[config.mk]
export PLATFORM = ihp-sg13g2
export DESIGN_NAME = seg7_scroller
export DESIGN_NICKNAME = d
export VERILOG_FILES = /design/src/rtl/seg7_scroller.sv
export SDC_FILE = /design/constraint.sdc
export NUM_CORES = 1
export LEC_CHECK = 0
export BUFFER_PORTS_ARGS = -buffer_cell sg13g2_buf_2
export CAP_MARGIN = 10
export CORE_ASPECT_RATIO = 1.4
export CORE_MARGIN = 25
export CORE_UTILIZATION = 50
export CTS_BUF_LIST = sg13g2_buf_8
export CTS_CLUSTER_SIZE = 5
export DETAILED_ROUTE_END_ITERATION = 16
export PLACE_DENSITY = 0.68
export SLEW_MARGIN = 20
export SYNTH_ARGS = -nofsm -noshare
export SYNTH_HDL_FRONTEND = slang
export SYNTH_SLANG_ARGS = --single-unit
[constraint.sdc]
create_clock -name clk -period 4.05 [get_ports clk]
set_input_delay 0.405 -clock clk [delete_from_list [all_inputs] [get_ports clk]]
set_output_delay 0.405 -clock clk [all_outputs]
set_load 0.005 [all_outputs]
[src/rtl/seg7_scroller.sv]
// Scroll sequencer: software pushes hex nibbles, then the block periodically writes
// an NDIGITS-wide sliding window of the buffer to the 7-segment display's digit register.
`timescale 1ns/1ps

module seg7_scroller #(
    parameter logic [31:0] BASE     = 32'h20,
    parameter logic [31:0] SEG_BASE = 32'h10,
    parameter int          NDIGITS  = 4,
    parameter int          DEPTH    = 16
) (
    input  logic        clk,
    input  logic        reset_n,
    input  logic        enable,
    input  logic        rw,
    input  logic [31:0] addr,
    input  logic [31:0] data,
    output logic        m_enable,
    output logic        m_rw,
    output logic [31:0] m_addr,
    output logic [31:0] m_data,
    output logic        busy,
    output logic        done,
    output logic        overflow
);

    localparam int          IW         = $clog2(DEPTH);
    localparam int          CW         = IW + 1;
    localparam int          KW         = $clog2(DEPTH + NDIGITS) + 1;
    localparam logic [31:0] PERIOD_RST = 32'd25_000_000;

    typedef enum logic [1:0] {
        S_IDLE,
        S_WAIT,
        S_EMIT
    } state_t;

    state_t              r_state;
    logic [3:0]          r_buf [DEPTH];
    logic [CW-1:0]       r_count;
    logic [IW-1:0]       r_pos;
    logic [31:0]         r_period;
    logic [31:0]         r_timer;
    logic                r_run;
    logic                r_wrap;
    logic                r_done;
    logic                r_overflow;
    logic                r_m_enable;
    logic [31:0]         r_m_addr;
    logic [31:0]         r_m_data;

    logic                w_sel;
    logic [1:0]          w_off;
    logic                w_wr_ctrl;
    logic                w_wr_period;
    logic                w_wr_push;
    logic                w_wr_clear;
    logic                w_buf_full;
    logic [4*NDIGITS-1:0] w_window;

    // The window is only 4 words, so the low address bits select the register.
    assign w_sel       = enable && rw && (addr >= BASE) && (addr < BASE + 32'd4);
    assign w_off       = addr[1:0] - BASE[1:0];
    assign w_wr_ctrl   = w_sel && (w_off == 2'd0);
    assign w_wr_period = w_sel && (w_off == 2'd1);
    assign w_wr_push   = w_sel && (w_off == 2'd2);
    assign w_wr_clear  = w_sel && (w_off == 2'd3);
    assign w_buf_full  = (r_count == CW'(DEPTH));

    // Digit i (0 = rightmost) shows buffer entry pos + (NDIGITS-1-i).
    always_comb begin : window_mux
        logic [KW-1:0] k;
        logic [KW-1:0] km;
        // NOTE: every always_comb output gets a default first so no path can infer a latch.
        w_window = '0;
        k        = '0;
        km       = '0;
        for (int i = 0; i < NDIGITS; i++) begin
            k  = KW'(r_pos) + KW'(NDIGITS - 1 - i);
            km = '0;
            if (r_count != '0) begin
                if (r_wrap) begin
                    km = k % KW'(r_count);
                    w_window[4*i +: 4] = r_buf[km[IW-1:0]];
                end else if (k < KW'(r_count)) begin
                    w_window[4*i +: 4] = r_buf[k[IW-1:0]];
                end
            end
        end
    end

    // NOTE: buffer entries beyond count are never displayed, so the array has no reset.
    always_ff @(posedge clk) begin
        if (reset_n && w_wr_push && !w_buf_full) begin
            r_buf[r_count[IW-1:0]] <= data[3:0];
        end
    end

    // NOTE: clocked state uses <= only, so every branch sees pre-edge values.
    always_ff @(posedge clk) begin
        if (!reset_n) begin
            r_state    <= S_IDLE;
            r_count    <= '0;
            r_pos      <= '0;
            r_period   <= PERIOD_RST;
            r_timer    <= '0;
            r_run      <= 1'b0;
            r_wrap     <= 1'b0;
            r_done     <= 1'b0;
            r_overflow <= 1'b0;
            r_m_enable <= 1'b0;
            r_m_addr   <= '0;
            r_m_data   <= '0;
        end else begin
            r_m_enable <= 1'b0;
            r_m_addr   <= '0;
            r_m_data   <= '0;

            case (r_state)
                S_IDLE: begin
                    if (r_run && r_count != '0) begin
                        r_state    <= S_EMIT;
                        r_m_enable <= 1'b1;
                        r_m_addr   <= SEG_BASE;
                        r_m_data   <= 32'(w_window);
                    end
                end
                S_EMIT: begin
                    r_timer <= (r_period == '0) ? '0 : r_period - 32'd1;
                    if (r_wrap) begin
                        r_pos   <= (CW'(r_pos) + CW'(1) == r_count) ? '0 : r_pos + 1'b1;
                        r_state <= S_WAIT;
                    end else if (KW'(r_pos) + KW'(NDIGITS) >= KW'(r_count)) begin
                        r_run   <= 1'b0;
                        r_done  <= 1'b1;
                        r_state <= S_IDLE;
                    end else begin
                        r_pos   <= r_pos + 1'b1;
                        r_state <= S_WAIT;
                    end
                end
                S_WAIT: begin
                    if (!r_run) begin
                        r_state <= S_IDLE;
                    end else if (r_timer == '0) begin
                        r_state    <= S_EMIT;
                        r_m_enable <= 1'b1;
                        r_m_addr   <= SEG_BASE;
                        r_m_data   <= 32'(w_window);
                    end else begin
                        r_timer <= r_timer - 32'd1;
                    end
                end
                default: r_state <= S_IDLE;
            endcase

            // Bus writes land after the FSM so they override it at the same edge.
            if (w_wr_ctrl) begin
                r_run  <= data[0];
                r_wrap <= data[1];
                if (data[0] && !r_run) begin
                    r_done <= 1'b0;
                    if (r_done) begin
                        r_pos <= '0;
                    end
                end
            end
            if (w_wr_period) begin
                r_period <= data;
            end
            if (w_wr_push) begin
                if (w_buf_full) begin
                    r_overflow <= 1'b1;
                end else begin
                    r_count <= r_count + 1'b1;
                end
            end
            if (w_wr_clear) begin
                r_state    <= S_IDLE;
                r_count    <= '0;
                r_pos      <= '0;
                r_run      <= 1'b0;
                r_done     <= 1'b0;
                r_overflow <= 1'b0;
                r_m_enable <= 1'b0;
                r_m_addr   <= '0;
                r_m_data   <= '0;
            end
        end
    end

    assign m_enable = r_m_enable;
    assign m_rw     = r_m_enable;
    assign m_addr   = r_m_addr;
    assign m_data   = r_m_data;
    assign busy     = r_run;
    assign done     = r_done;
    assign overflow = r_overflow;

endmodule

==> results of run 1 <==
[how the worst max path moves through the flow]
stage,from,to,slack (ps)
6_report,r_count[2]$_SDFFE_PP0P_,m_data[6]$_SDFF_PP0_,180
5_1_grt,r_pos[1]$_SDFF_PP0_,m_data[1]$_SDFF_PP0_,10
3_3_place_gp,r_count[2]$_SDFFE_PP0P_,m_data[6]$_SDFF_PP0_,260
3_5_place_dp,r_count[2]$_SDFFE_PP0P_,m_data[6]$_SDFF_PP0_,190
2_1_floorplan,r_timer[0]$_SDFFE_PN0P_,m_data[6]$_SDFF_PP0_,1140
4_1_cts,r_count[2]$_SDFFE_PP0P_,m_data[6]$_SDFF_PP0_,150
[area by class of cell]
class                      count  area [sq um]
clock buffer                  49          1156
inverter                      32         174.2
fill                        3411         26890
multi-input combinational   1479         18530
timing repair buffer         374          2934
tie                          207          1502
sequential                   160          7838
[per-stage QoR]
step / instances / utilization / total power (uW) / cell area (sq um)
6_report: 2301 / 0.5445 / 3582 / 32130
5_1_grt: 2301 / 0.5445 / 3678 / 32130
4_1_cts: 2291 / 0.5427 / 3594 / 32030
3_5_place_dp: 2242 / 0.5231 / 2203 / 30880
3_3_place_gp: 2242 / 0.5231 / 2202 / 30880
2_1_floorplan: 2261 / - / 2182 / 31270
[registers in the layout (all words and copies together) (netlist names)]
| name | flops |
|---|---|
| r_buf | 64 |
| r_period | 32 |
| r_timer | 32 |
| m_data | 16 |
| r_count | 5 |
| r_pos | 4 |
| r_state | 2 |
| busy | 1 |
| done | 1 |
| m_addr | 1 |
| overflow | 1 |
| r_wrap | 1 |
[per-layer routing]
layer / share of wire / vias to the layer above / track usage
Metal3: 0.38 / 1090 / 0.1510
Metal4: 0.12 / 23 / 0.02092
Metal5: 0.0016 / - / 0
Metal2: 0.50 / 7735 / 0.3008
Metal1: - / 7866 / -
[kinds of logic (layout without fill, tap and decap cells)]
kind of cell / Yosys count / in the layout
simple gates: 699 / 699
compound gates: 503 / 503
buf+inv: 415 / 455
mux: 220 / 220
flops: 160 / 160
xor+xnor: 57 / 57
other cells: 2 / 207
[repair_timing]
| item | 4_1_cts | 5_1_grt |
|---|---|---|
| gates resized for setup | 0 | 1 |
| endpoints found under the setup margin | 0 | 11 |
| setup buffers | 0 | 10 |
[report_power, final]
group	switching, uW	internal, uW
Combinational	47.7	21.2
Clock	505	885
Sequential	0.000000146	2120
[layout by cell type (no fill, tap or decap), types with 53 or more instances in the layout]
| cell type | Yosys | routed |
|---|---|---|
| buf_2 | 54 | 104 |
| dfrbpq_1 | 160 | 160 |
| a221oi_1 | 66 | 66 |
| mux4_1 | 111 | 111 |
| a22oi_1 | 74 | 74 |
| buf_1 | 292 | 267 |
| nand3_1 | 68 | 68 |
| nor2_1 | 159 | 159 |
| tiehi | 1 | 160 |
| mux2_1 | 109 | 109 |
| o21ai_1 | 202 | 202 |
| nor2b_1 | 53 | 53 |
| nand2_1 | 113 | 113 |
| and2_1 | 58 | 58 |
| a21oi_1 | 127 | 126 |
==> results_dict.tcl, run 1 <==
set metrics [dict create \
    outcome "complete, but fails checks" \
    violations "fanout limit" \
    ys_ff_latch 160 \
    cp-end-kind "flop" \
    antenna_left 0 \
    initial_core_util 0.5045 \
    worstHoldStart "reset_n" \
    port_buffers 89 \
    synth_mux_area_frac 0.2085 \
    place.gp.congestion 0.5845 \
    post-route-period-util 0.9565 \
    power.density_nw_per_um2 111.5 \
    grt_use_total 0.1139 \
    numCtsBuffers 49 \
    viasPerCell 7.264 \
    drt-wirelength-per-cell_um 33.58 \
    yosysMostFrequentCell "buf_1" \
    antenna_cells 0 \
    reg2regPathDepth 18 \
    die_h_um 338.8 \
    core-area_sq_um 59020 \
    dp_slack_ps 189.7 \
    die_x_um 256.3 \
    ys_seq_area_frac 0.2632 \
    syn_inst 2056 \
    slew_violations 0 \
    cp_num_buf_inv 5 \
    drv_fanout 1 \
    ys_top_cells_by_area "dfrbpq_1, mux4_1, buf_1, mux2_1, o21ai_1" \
    via_count 16710 \
    rsz0062_at_grt "false" \
    clock_tree.root_cell "buf_8" \
    fin_tns_setup_ps 0 \
    metal3_length_um 29250 \
    path_class "reg -> reg" \
    slew_headroom 0.7025 \
    synth_comb_area_leader "simple AND/OR/NAND/NOR gates" \
    fin_skew_ps 11.60 \
    insertion_delay_ps 320 \
    cts_tree "built" \
    path_cells "buf_1 > buf_1 > inv_1 > buf_1 > o21ai_1 > a221oi_1 > or4_1 > nand3_1 > nand4_1 > nand2_1 > nand4_1 > a21oi_2 > o21ai_1 > xnor2_1 > buf_1 > mux4_1 > nor2_1 > or3_1" \
    routed-wl-metal4_um 9297 \
    rrSetupSlack_ps 180 \
    timing.final.ws_setup_ps 176.2 \
    tightest_slew_ps 746.0 \
    syn_area_per_cell_sq_um 14.48 \
    hold_depth 2 \
    grt_pass1_wl_um 114600 \
    regToRegEndpoint "m_data[6]$_SDFF_PP0_" \
    crit_top_cell "buf_1" \
    totalWireLength_um 77270 \
    drt_iter0_markers 1639 \
    grt_overflow 0 \
    clock_sinks 160 \
    drv_cap 0 \
    synth_commonest_cells "buf_1, o21ai_1, dfrbpq_1, nor2_1, a21oi_1" \
    dieArea_sq_um 86810 \
    clk_pin_slew_ps 30 \
    ys.flop_type "dfrbpq_1" \
    cp_num_cells 18 \
    synth_area_leader_cell "dfrbpq_1" \
    path_delay_family "simple AND/OR/NAND/NOR gates" \
    min_period_ps 3874 \
    synth-simple-area-share 0.2118 \
    crit_path_max_incr_delay_ps 350 \
    holdPathEnd "r_period[29]$_SDFFE_PN0P_" \
    grt_pass1_vias 15500 \
    arrival_ps 4080 \
    drc_errors 0 \
    fin_nets 2371 \
    whs_ps 261.9 \
    cts_max_level 5 \
    clock.fmax_mhz 258.1 \
    p_leak_uw 1.809 \
    netlist_area_sq_um 29780 \
    area_growth_pct 7.909 \
    hp-class "in -> reg" \
    grt_antenna_before_repair 0 \
    cp-start-kind "flop" \
    finalHoldViolCount 0 \
    hold_buffers 0 \
    io_pins 137 \
    wl_metal2_um 38610 \
    grt_start_max_net_pins 17 \
    required_ps 4260 \
    synthDistinctLibCells 39 \
    ir_drop_mv 3.248 \
    nWellTaps 0 \
    setup_violations 0 \
    synth_xor_area_frac 0.02779 \
    drive_above_1_share 0.07605 \
    cp_slowest_cell "nand4_1" \
    drtPass1Iterations 5 \
    cts_buffer_depth 3 \
    r2r-start "r_count[2]$_SDFFE_PP0P_" \
    rows 76 \
    yosys_warnings 1 \
    yosys.area.top_type_share 0.2632 \
    synth_compound_area_frac 0.1739 \
    dp_hpwl_um 62010 \
    cp_max_fo 8 \
]
No activity file was read; power rests on OpenSTA's default activity.
==> run 2: changes to the inputs <==
--- a/config.mk
+++ b/config.mk
@@ -5,7 +5,6 @@
 export SDC_FILE = /design/constraint.sdc
 export NUM_CORES = 1
 export LEC_CHECK = 0
-export BUFFER_PORTS_ARGS = -buffer_cell sg13g2_buf_2
 export CAP_MARGIN = 10
 export CORE_ASPECT_RATIO = 1.4
 export CORE_MARGIN = 25
@@ -13,7 +12,8 @@
 export CTS_BUF_LIST = sg13g2_buf_8
 export CTS_CLUSTER_SIZE = 5
 export DETAILED_ROUTE_END_ITERATION = 16
-export PLACE_DENSITY = 0.68
+export DONT_BUFFER_PORTS = 1
+export PLACE_DENSITY = 0.66
 export SLEW_MARGIN = 20
 export SYNTH_ARGS = -nofsm -noshare
 export SYNTH_HDL_FRONTEND = slang
==> run 2 against run 1 <==
The flow still finishes with violations (fanout limit). Clock skew rose by 1.5 ps. Worst setup slack gained 75 ps. Wire length decreased by 0.99%. Final cell count decreased by 4.3%. Die area did not move. Critical endpoint is now m_data[3]$_SDFF_PP0_. Largest cell class unchanged. Largest power group unchanged.
==> results_dict.tcl, run 2 (same netlist as run 1, synthesis figures left out) <==
set metrics [dict create \
    grt_antenna_before_repair 0 \
    rows 76 \
    cts_max_level 5 \
    viasPerCell 7.456 \
    grt_pass1_vias 15270 \
    grt_util_metal3 0.1576 \
    grt_use_total 0.1134 \
    p_leak_uw 1.857 \
    cts_tree "built" \
    drv_fanout 1 \
    cp_num_cells 21 \
    drive_above_1_share 0.03953 \
    top_usage_layer "Metal2" \
    path_class "reg -> reg" \
    layout_commonest_cell "buf_1" \
    die_h_um 338.8 \
    nWellTaps 0 \
    final_cell_mix "buf_1, o21ai_1, dfrbpq_1, tiehi, nor2_1" \
    dp_hpwl_um 61690 \
    cp-end-kind "flop" \
    ir_drop_mv 2.995 \
    post-route-period-util 0.9380 \
    hp-class "in -> reg" \
    metal3_length_um 29540 \
    crit_path_max_incr_delay_ps 250 \
    drt-wirelength-per-cell_um 34.76 \
    cp_slowest_cell "or4_1" \
    grt_start_max_net_pins 72 \
    clk_pin_slew_ps 30 \
    fin_skew_ps 13.10 \
    arrival_ps 3920 \
    numCtsBuffers 49 \
    grt_pass1_wl_um 114100 \
    slew_headroom 0.7182 \
    placed_area_sq_um 29990 \
    cp_max_fo 8 \
    clock_sinks 160 \
    rrSetupSlack_ps 250 \
    routed-wl-metal4_um 8684 \
    required_ps 4170 \
    path_cells "buf_1 > buf_1 > nor2_1 > nor4_1 > a221oi_1 > or4_1 > nand3b_1 > buf_4 > nand4_1 > a21oi_1 > a22oi_1 > o21ai_1 > nand3_1 > buf_1 > or4_1 > and3_1 > a221oi_1 > buf_2 > nand2b_1 > o21ai_1 > nor4_1" \
    r2r-start "r_pos[0]$_SDFF_PP0_" \
    endpoint "m_data[3]$_SDFF_PP0_" \
    core-area_sq_um 59020 \
    insertion_delay_ps 320 \
    whs_ps 162.4 \
    die_x_um 256.3 \
    largest_reg_flops 64 \
    area_growth_pct 5.131 \
    min_period_ps 3799 \
    port_buffers 0 \
    path_delay_family "simple AND/OR/NAND/NOR gates" \
    place.gp.congestion 0.6011 \
    initial_core_util 0.5045 \
    outcome "complete, but fails checks" \
    io_pins 137 \
    cp_num_buf_inv 5 \
    clock_tree.root_cell "buf_8" \
    drt_iter0_markers 1627 \
    slew_violations 0 \
    tightest_slew_ps 706.5 \
    wl_metal2_um 38150 \
    gr-usage-metal4 0.01486 \
    regToRegEndpoint "m_data[3]$_SDFF_PP0_" \
    dieArea_sq_um 86810 \
    cts_buffer_depth 3 \
    drv_cap 0 \
    reg2regPathDepth 21 \
    antenna_cells 0 \
    fin_nets 2271 \
    grtUsagemetal2 0.2964 \
    cp-start-kind "flop" \
    power.density_nw_per_um2 113.0 \
    drc_errors 0 \
    drtPass1Iterations 5 \
    antenna_left 0 \
    grt_overflow 0 \
    clock.fmax_mhz 263.2 \
    totalWireLength_um 76510 \
    via_count 16410 \
    crit_start "r_pos[0]$_SDFF_PP0_" \
    stdcell_area_sq_um 31310 \
    crit_top_cell "buf_1" \
    finalHoldViolCount 0 \
    setup_violations 0 \
    violations "fanout limit" \
]
==> run 2: layout make-up <==
class / instances / area, sq um
flip-flops and latches: 160 / 7838
multi-input cells: 1479 / 18560
repair buffers: 274 / 2074
inverters: 32 / 174.2
clock buffers: 49 / 1156
tie cells: 207 / 1502
fillers: 3414 / 27710
==> run 2: through the flow <==
step | total power, uW | std cells | setup TNS (ps) | setup WS [ps] | util
finish | 3538 | 2201 | 0 | 251.2 | 0.5304
global route | 3627 | 2201 | -9.013 | -9.013 | 0.5304
CTS | 3543 | 2189 | 0 | 174.7 | 0.5277
detailed placement | 2164 | 2140 | 0 | 215.9 | 0.5081
global placement | 2164 | 2139 | 0 | 303.1 | 0.5080
floorplan | 2182 | 2261 | 0 | 1140 | -
==> run 2: metal layers <==
| layer | part of all wire | vias to the layer above |
|---|---|---|
| Metal1 | - | 7665 |
| Metal2 | 0.50 | 7631 |
| Metal3 | 0.39 | 1082 |
| Metal4 | 0.11 | 33 |
| Metal5 | 0.0018 | - |
==> run 2: report_power, final <==
part | switching [uW] | internal (uW)
Clock | 500 | 885
Sequential | 0.000000139 | 2120
Combinational | 27.4 | 2.35
Total | 528 | 3010
==> run 2: worst min path at each step <==
stage,slack [ps],start,endpoint,cells after the start
after floorplan,260,r_timer[17]$_SDFFE_PN0P_,r_timer[17]$_SDFFE_PN0P_,2
after global placement,280,r_timer[20]$_SDFFE_PN0P_,r_timer[20]$_SDFFE_PN0P_,2
after detailed placement,290,r_timer[13]$_SDFFE_PN0P_,r_timer[13]$_SDFFE_PN0P_,2
after CTS,140,reset_n,r_period[16]$_SDFFE_PN1P_,1
after global routing,130,reset_n,r_period[6]$_SDFFE_PN1P_,1
final,160,reset_n,r_period[22]$_SDFFE_PN1P_,1
==> run 2: what timing repair did <==
item	4_1_cts	5_1_grt
resized for setup	0	5
setup endpoints to repair	0	12
hold buffers	0	0
setup buffers	0	12
==> run 2: worst register-to-register path: cells and delay by family, from the launching register on <==
| family | cells | stage delay, ps |
|---|---|---|
| simple gates | 10 | 1790 |
| compound gates | 6 | 920 |
| flops | 1 | 200 |
| buf+inv | 5 | 720 |
==> run 3: changes to the inputs <==
--- a/config.mk
+++ b/config.mk
@@ -8,12 +8,13 @@
 export CAP_MARGIN = 10
 export CORE_ASPECT_RATIO = 1.4
 export CORE_MARGIN = 25
-export CORE_UTILIZATION = 50
+export CORE_UTILIZATION = 63
 export CTS_BUF_LIST = sg13g2_buf_8
 export CTS_CLUSTER_SIZE = 5
 export DETAILED_ROUTE_END_ITERATION = 16
 export DONT_BUFFER_PORTS = 1
-export PLACE_DENSITY = 0.66
+export PLACE_DENSITY = 0.8
+export SKIP_LAST_GASP = 1
 export SLEW_MARGIN = 20
 export SYNTH_ARGS = -nofsm -noshare
 export SYNTH_HDL_FRONTEND = slang
==> run 3 against run 2 <==
The run still ends with fanout limit unresolved. Fmax is 0.72% lower. Final cell count is 0.68% lower. Highest routed layer unchanged. Hold slack better by 3.6 ps. Utilization is 14 points higher. Design area is 0.57% lower. Die area is 17% lower. Critical path depth stayed put.
==> results_dict.tcl, run 3 (same netlist as run 1, synthesis figures left out) <==
set metrics [dict create \
    area_growth_pct 4.527 \
    path_class "reg -> reg" \
    grt_overflow 0 \
    crit_top_cell "o21ai_1" \
    layout.cells.non_filler 2186 \
    dp.cells 2131 \
    io_pins 137 \
    seq_power_share 0.598 \
    antenna_cells 0 \
    p_sw_uw 535.1 \
    rows 67 \
    required_ps 4190 \
    crit_start "r_pos[0]$_SDFF_PP0_" \
    die_x_um 233.7 \
    drv_cap 0 \
    power.density_nw_per_um2 113.9 \
    cp_max_fo 8 \
    core-area_sq_um 46320 \
    drtPass1Iterations 6 \
    dieArea_sq_um 71820 \
    clock.fmax_mhz 261.4 \
    grt_antenna_before_repair 0 \
    clk_pin_slew_ps 30 \
    grt_pass1_vias 15510 \
    fin_nets 2256 \
    hold_buffers 0 \
    stdcell_area_sq_um 31130 \
    path_cells "buf_1 > o21ai_1 > buf_1 > mux2_1 > and3_1 > a21oi_2 > nand3b_1 > nand4_1 > a21oi_1 > a22oi_1 > o21ai_1 > nand3_1 > buf_4 > or4_1 > and3_1 > a221oi_1 > buf_2 > buf_2 > nand2b_1 > o21ai_1 > nor4_1" \
    r2r-start "r_pos[0]$_SDFF_PP0_" \
    p_leak_uw 1.107 \
    fin_util 0.6720 \
    cts_buffer_depth 3 \
    grt_use_total 0.1343 \
    arrival_ps 3960 \
    slew_violations 0 \
    via_count 16880 \
    path_delay_family "simple AND/OR/NAND/NOR gates" \
    rsz0062_at_grt "false" \
    cp-start-kind "flop" \
    cp_slowest_cell "o21ai_1" \
    largest_reg_flops 64 \
    fin_tns_setup_ps 0 \
    insertion_delay_ps 320 \
    tightest_slew_ps 704.4 \
    cp_num_buf_inv 5 \
    die_h_um 307.2 \
    combPwrFrac 0.009 \
    hp-class "in -> reg" \
    drt_iter0_markers 1754 \
    cts_max_level 5 \
    numCtsBuffers 49 \
    nWellTaps 0 \
    drv_fanout 1 \
    p_int_uw 3008 \
    ir_drop_mv 3.482 \
    regToRegEndpoint "m_data[3]$_SDFF_PP0_" \
    antenna_left 0 \
    cts_tree "built" \
    drc_errors 0 \
    setup_violations 0 \
    post-route-period-util 0.9447 \
    rrSetupSlack_ps 220 \
    viasPerCell 7.720 \
    placed_area_sq_um 29910 \
    slew_headroom 0.7191 \
    crit_path_max_incr_delay_ps 270 \
    grt_pass1_wl_um 113100 \
    totalWireLength_um 74160 \
    p_sw_frac 0.1510 \
    violations "fanout limit" \
    cp_num_cells 21 \
    min_period_ps 3826 \
    port_buffers 0 \
    grt_start_max_net_pins 72 \
    clock_tree.root_cell "buf_8" \
    outcome "complete, but fails checks" \
    clock_power_share 0.392 \
    reg2regPathDepth 21 \
    initial_core_util 0.6429 \
    layout_commonest_cell "buf_1" \
    endpoint "m_data[3]$_SDFF_PP0_" \
    final_cell_mix "buf_1, o21ai_1, dfrbpq_1, tiehi, nor2_1" \
    fin_skew_ps 9.483 \
    cp-end-kind "flop" \
    dp_hpwl_um 58420 \
    drive_above_1_share 0.03843 \
    drt-wirelength-per-cell_um 33.93 \
    place.gp.congestion 0.5871 \
    clock_sinks 160 \
    finalHoldViolCount 0 \
]
==> run 3: cell count changes in the layout (fill, tap and decap cells not counted), sizes merged <==
| cell | delta |
|---|---|
| buf | -15 |
==> run 3: metal layers <==
layer | part of all wire | wire, um | track usage | vias up
Metal1 | - | - | - | 7633
Metal2 | 0.48 | 35580 | 0.3552 | 7772
Metal3 | 0.38 | 28290 | 0.1792 | 1416
Metal4 | 0.14 | 10030 | 0.02478 | 54
Metal5 | 0.0035 | 261 | 0 | -
==> run 3: power groups by stage <==
stage / Clock [uW] / Sequential (uW) / Combinational, uW
floorplan: 0 / 2140 / 43.0
global placement: 0 / 2140 / 24.0
detailed placement: 0 / 2140 / 24.1
CTS: 1390 / 2120 / 24.1
global route: 1470 / 2120 / 37.7
finish: 1390 / 2120 / 32.8
==> run 3: worst min-delay path by stage <==
| stage | start | to | depth (start not counted) |
|---|---|---|---|
| 3_5_place_dp | r_buf[3][0]$_DFFE_PP_ | r_buf[3][0]$_DFFE_PP_ | 2 |
| 6_report | reset_n | r_period[24]$_SDFFE_PN1P_ | 1 |
| 2_1_floorplan | r_timer[17]$_SDFFE_PN0P_ | r_timer[17]$_SDFFE_PN0P_ | 2 |
| 4_1_cts | reset_n | r_period[21]$_SDFFE_PN1P_ | 1 |
| 3_3_place_gp | r_buf[3][0]$_DFFE_PP_ | r_buf[3][0]$_DFFE_PP_ | 2 |
| 5_1_grt | reset_n | r_period[21]$_SDFFE_PN1P_ | 1 |
==> run 3: timing repair <==
item                       4_1_cts  5_1_grt
hold endpoints to repair         0        0
resized for setup                0        1
setup endpoints to repair        0        4
setup buffers                    0        6
==> run 3: layout make-up <==
cell class / count / area [sq um]
clock buffers: 49 / 1156
fillers: 2252 / 15190
inverters: 32 / 174.2
multi-input cells: 1479 / 18530
flip-flops and latches: 160 / 7838
tie cells: 207 / 1502
repair buffers: 259 / 1929
==> run 3: metrics by stage <==
step           worst slack, ps  total power, uW  hold WS (ps)
2_1_floorplan             1140             2182         264.8
3_3_place_gp             119.3             2163         273.8
3_5_place_dp             47.87             2163         288.1
4_1_cts                  29.78             3540         159.3
5_1_grt                  12.14             3623         143.7
6_report                 223.8             3545         166.0
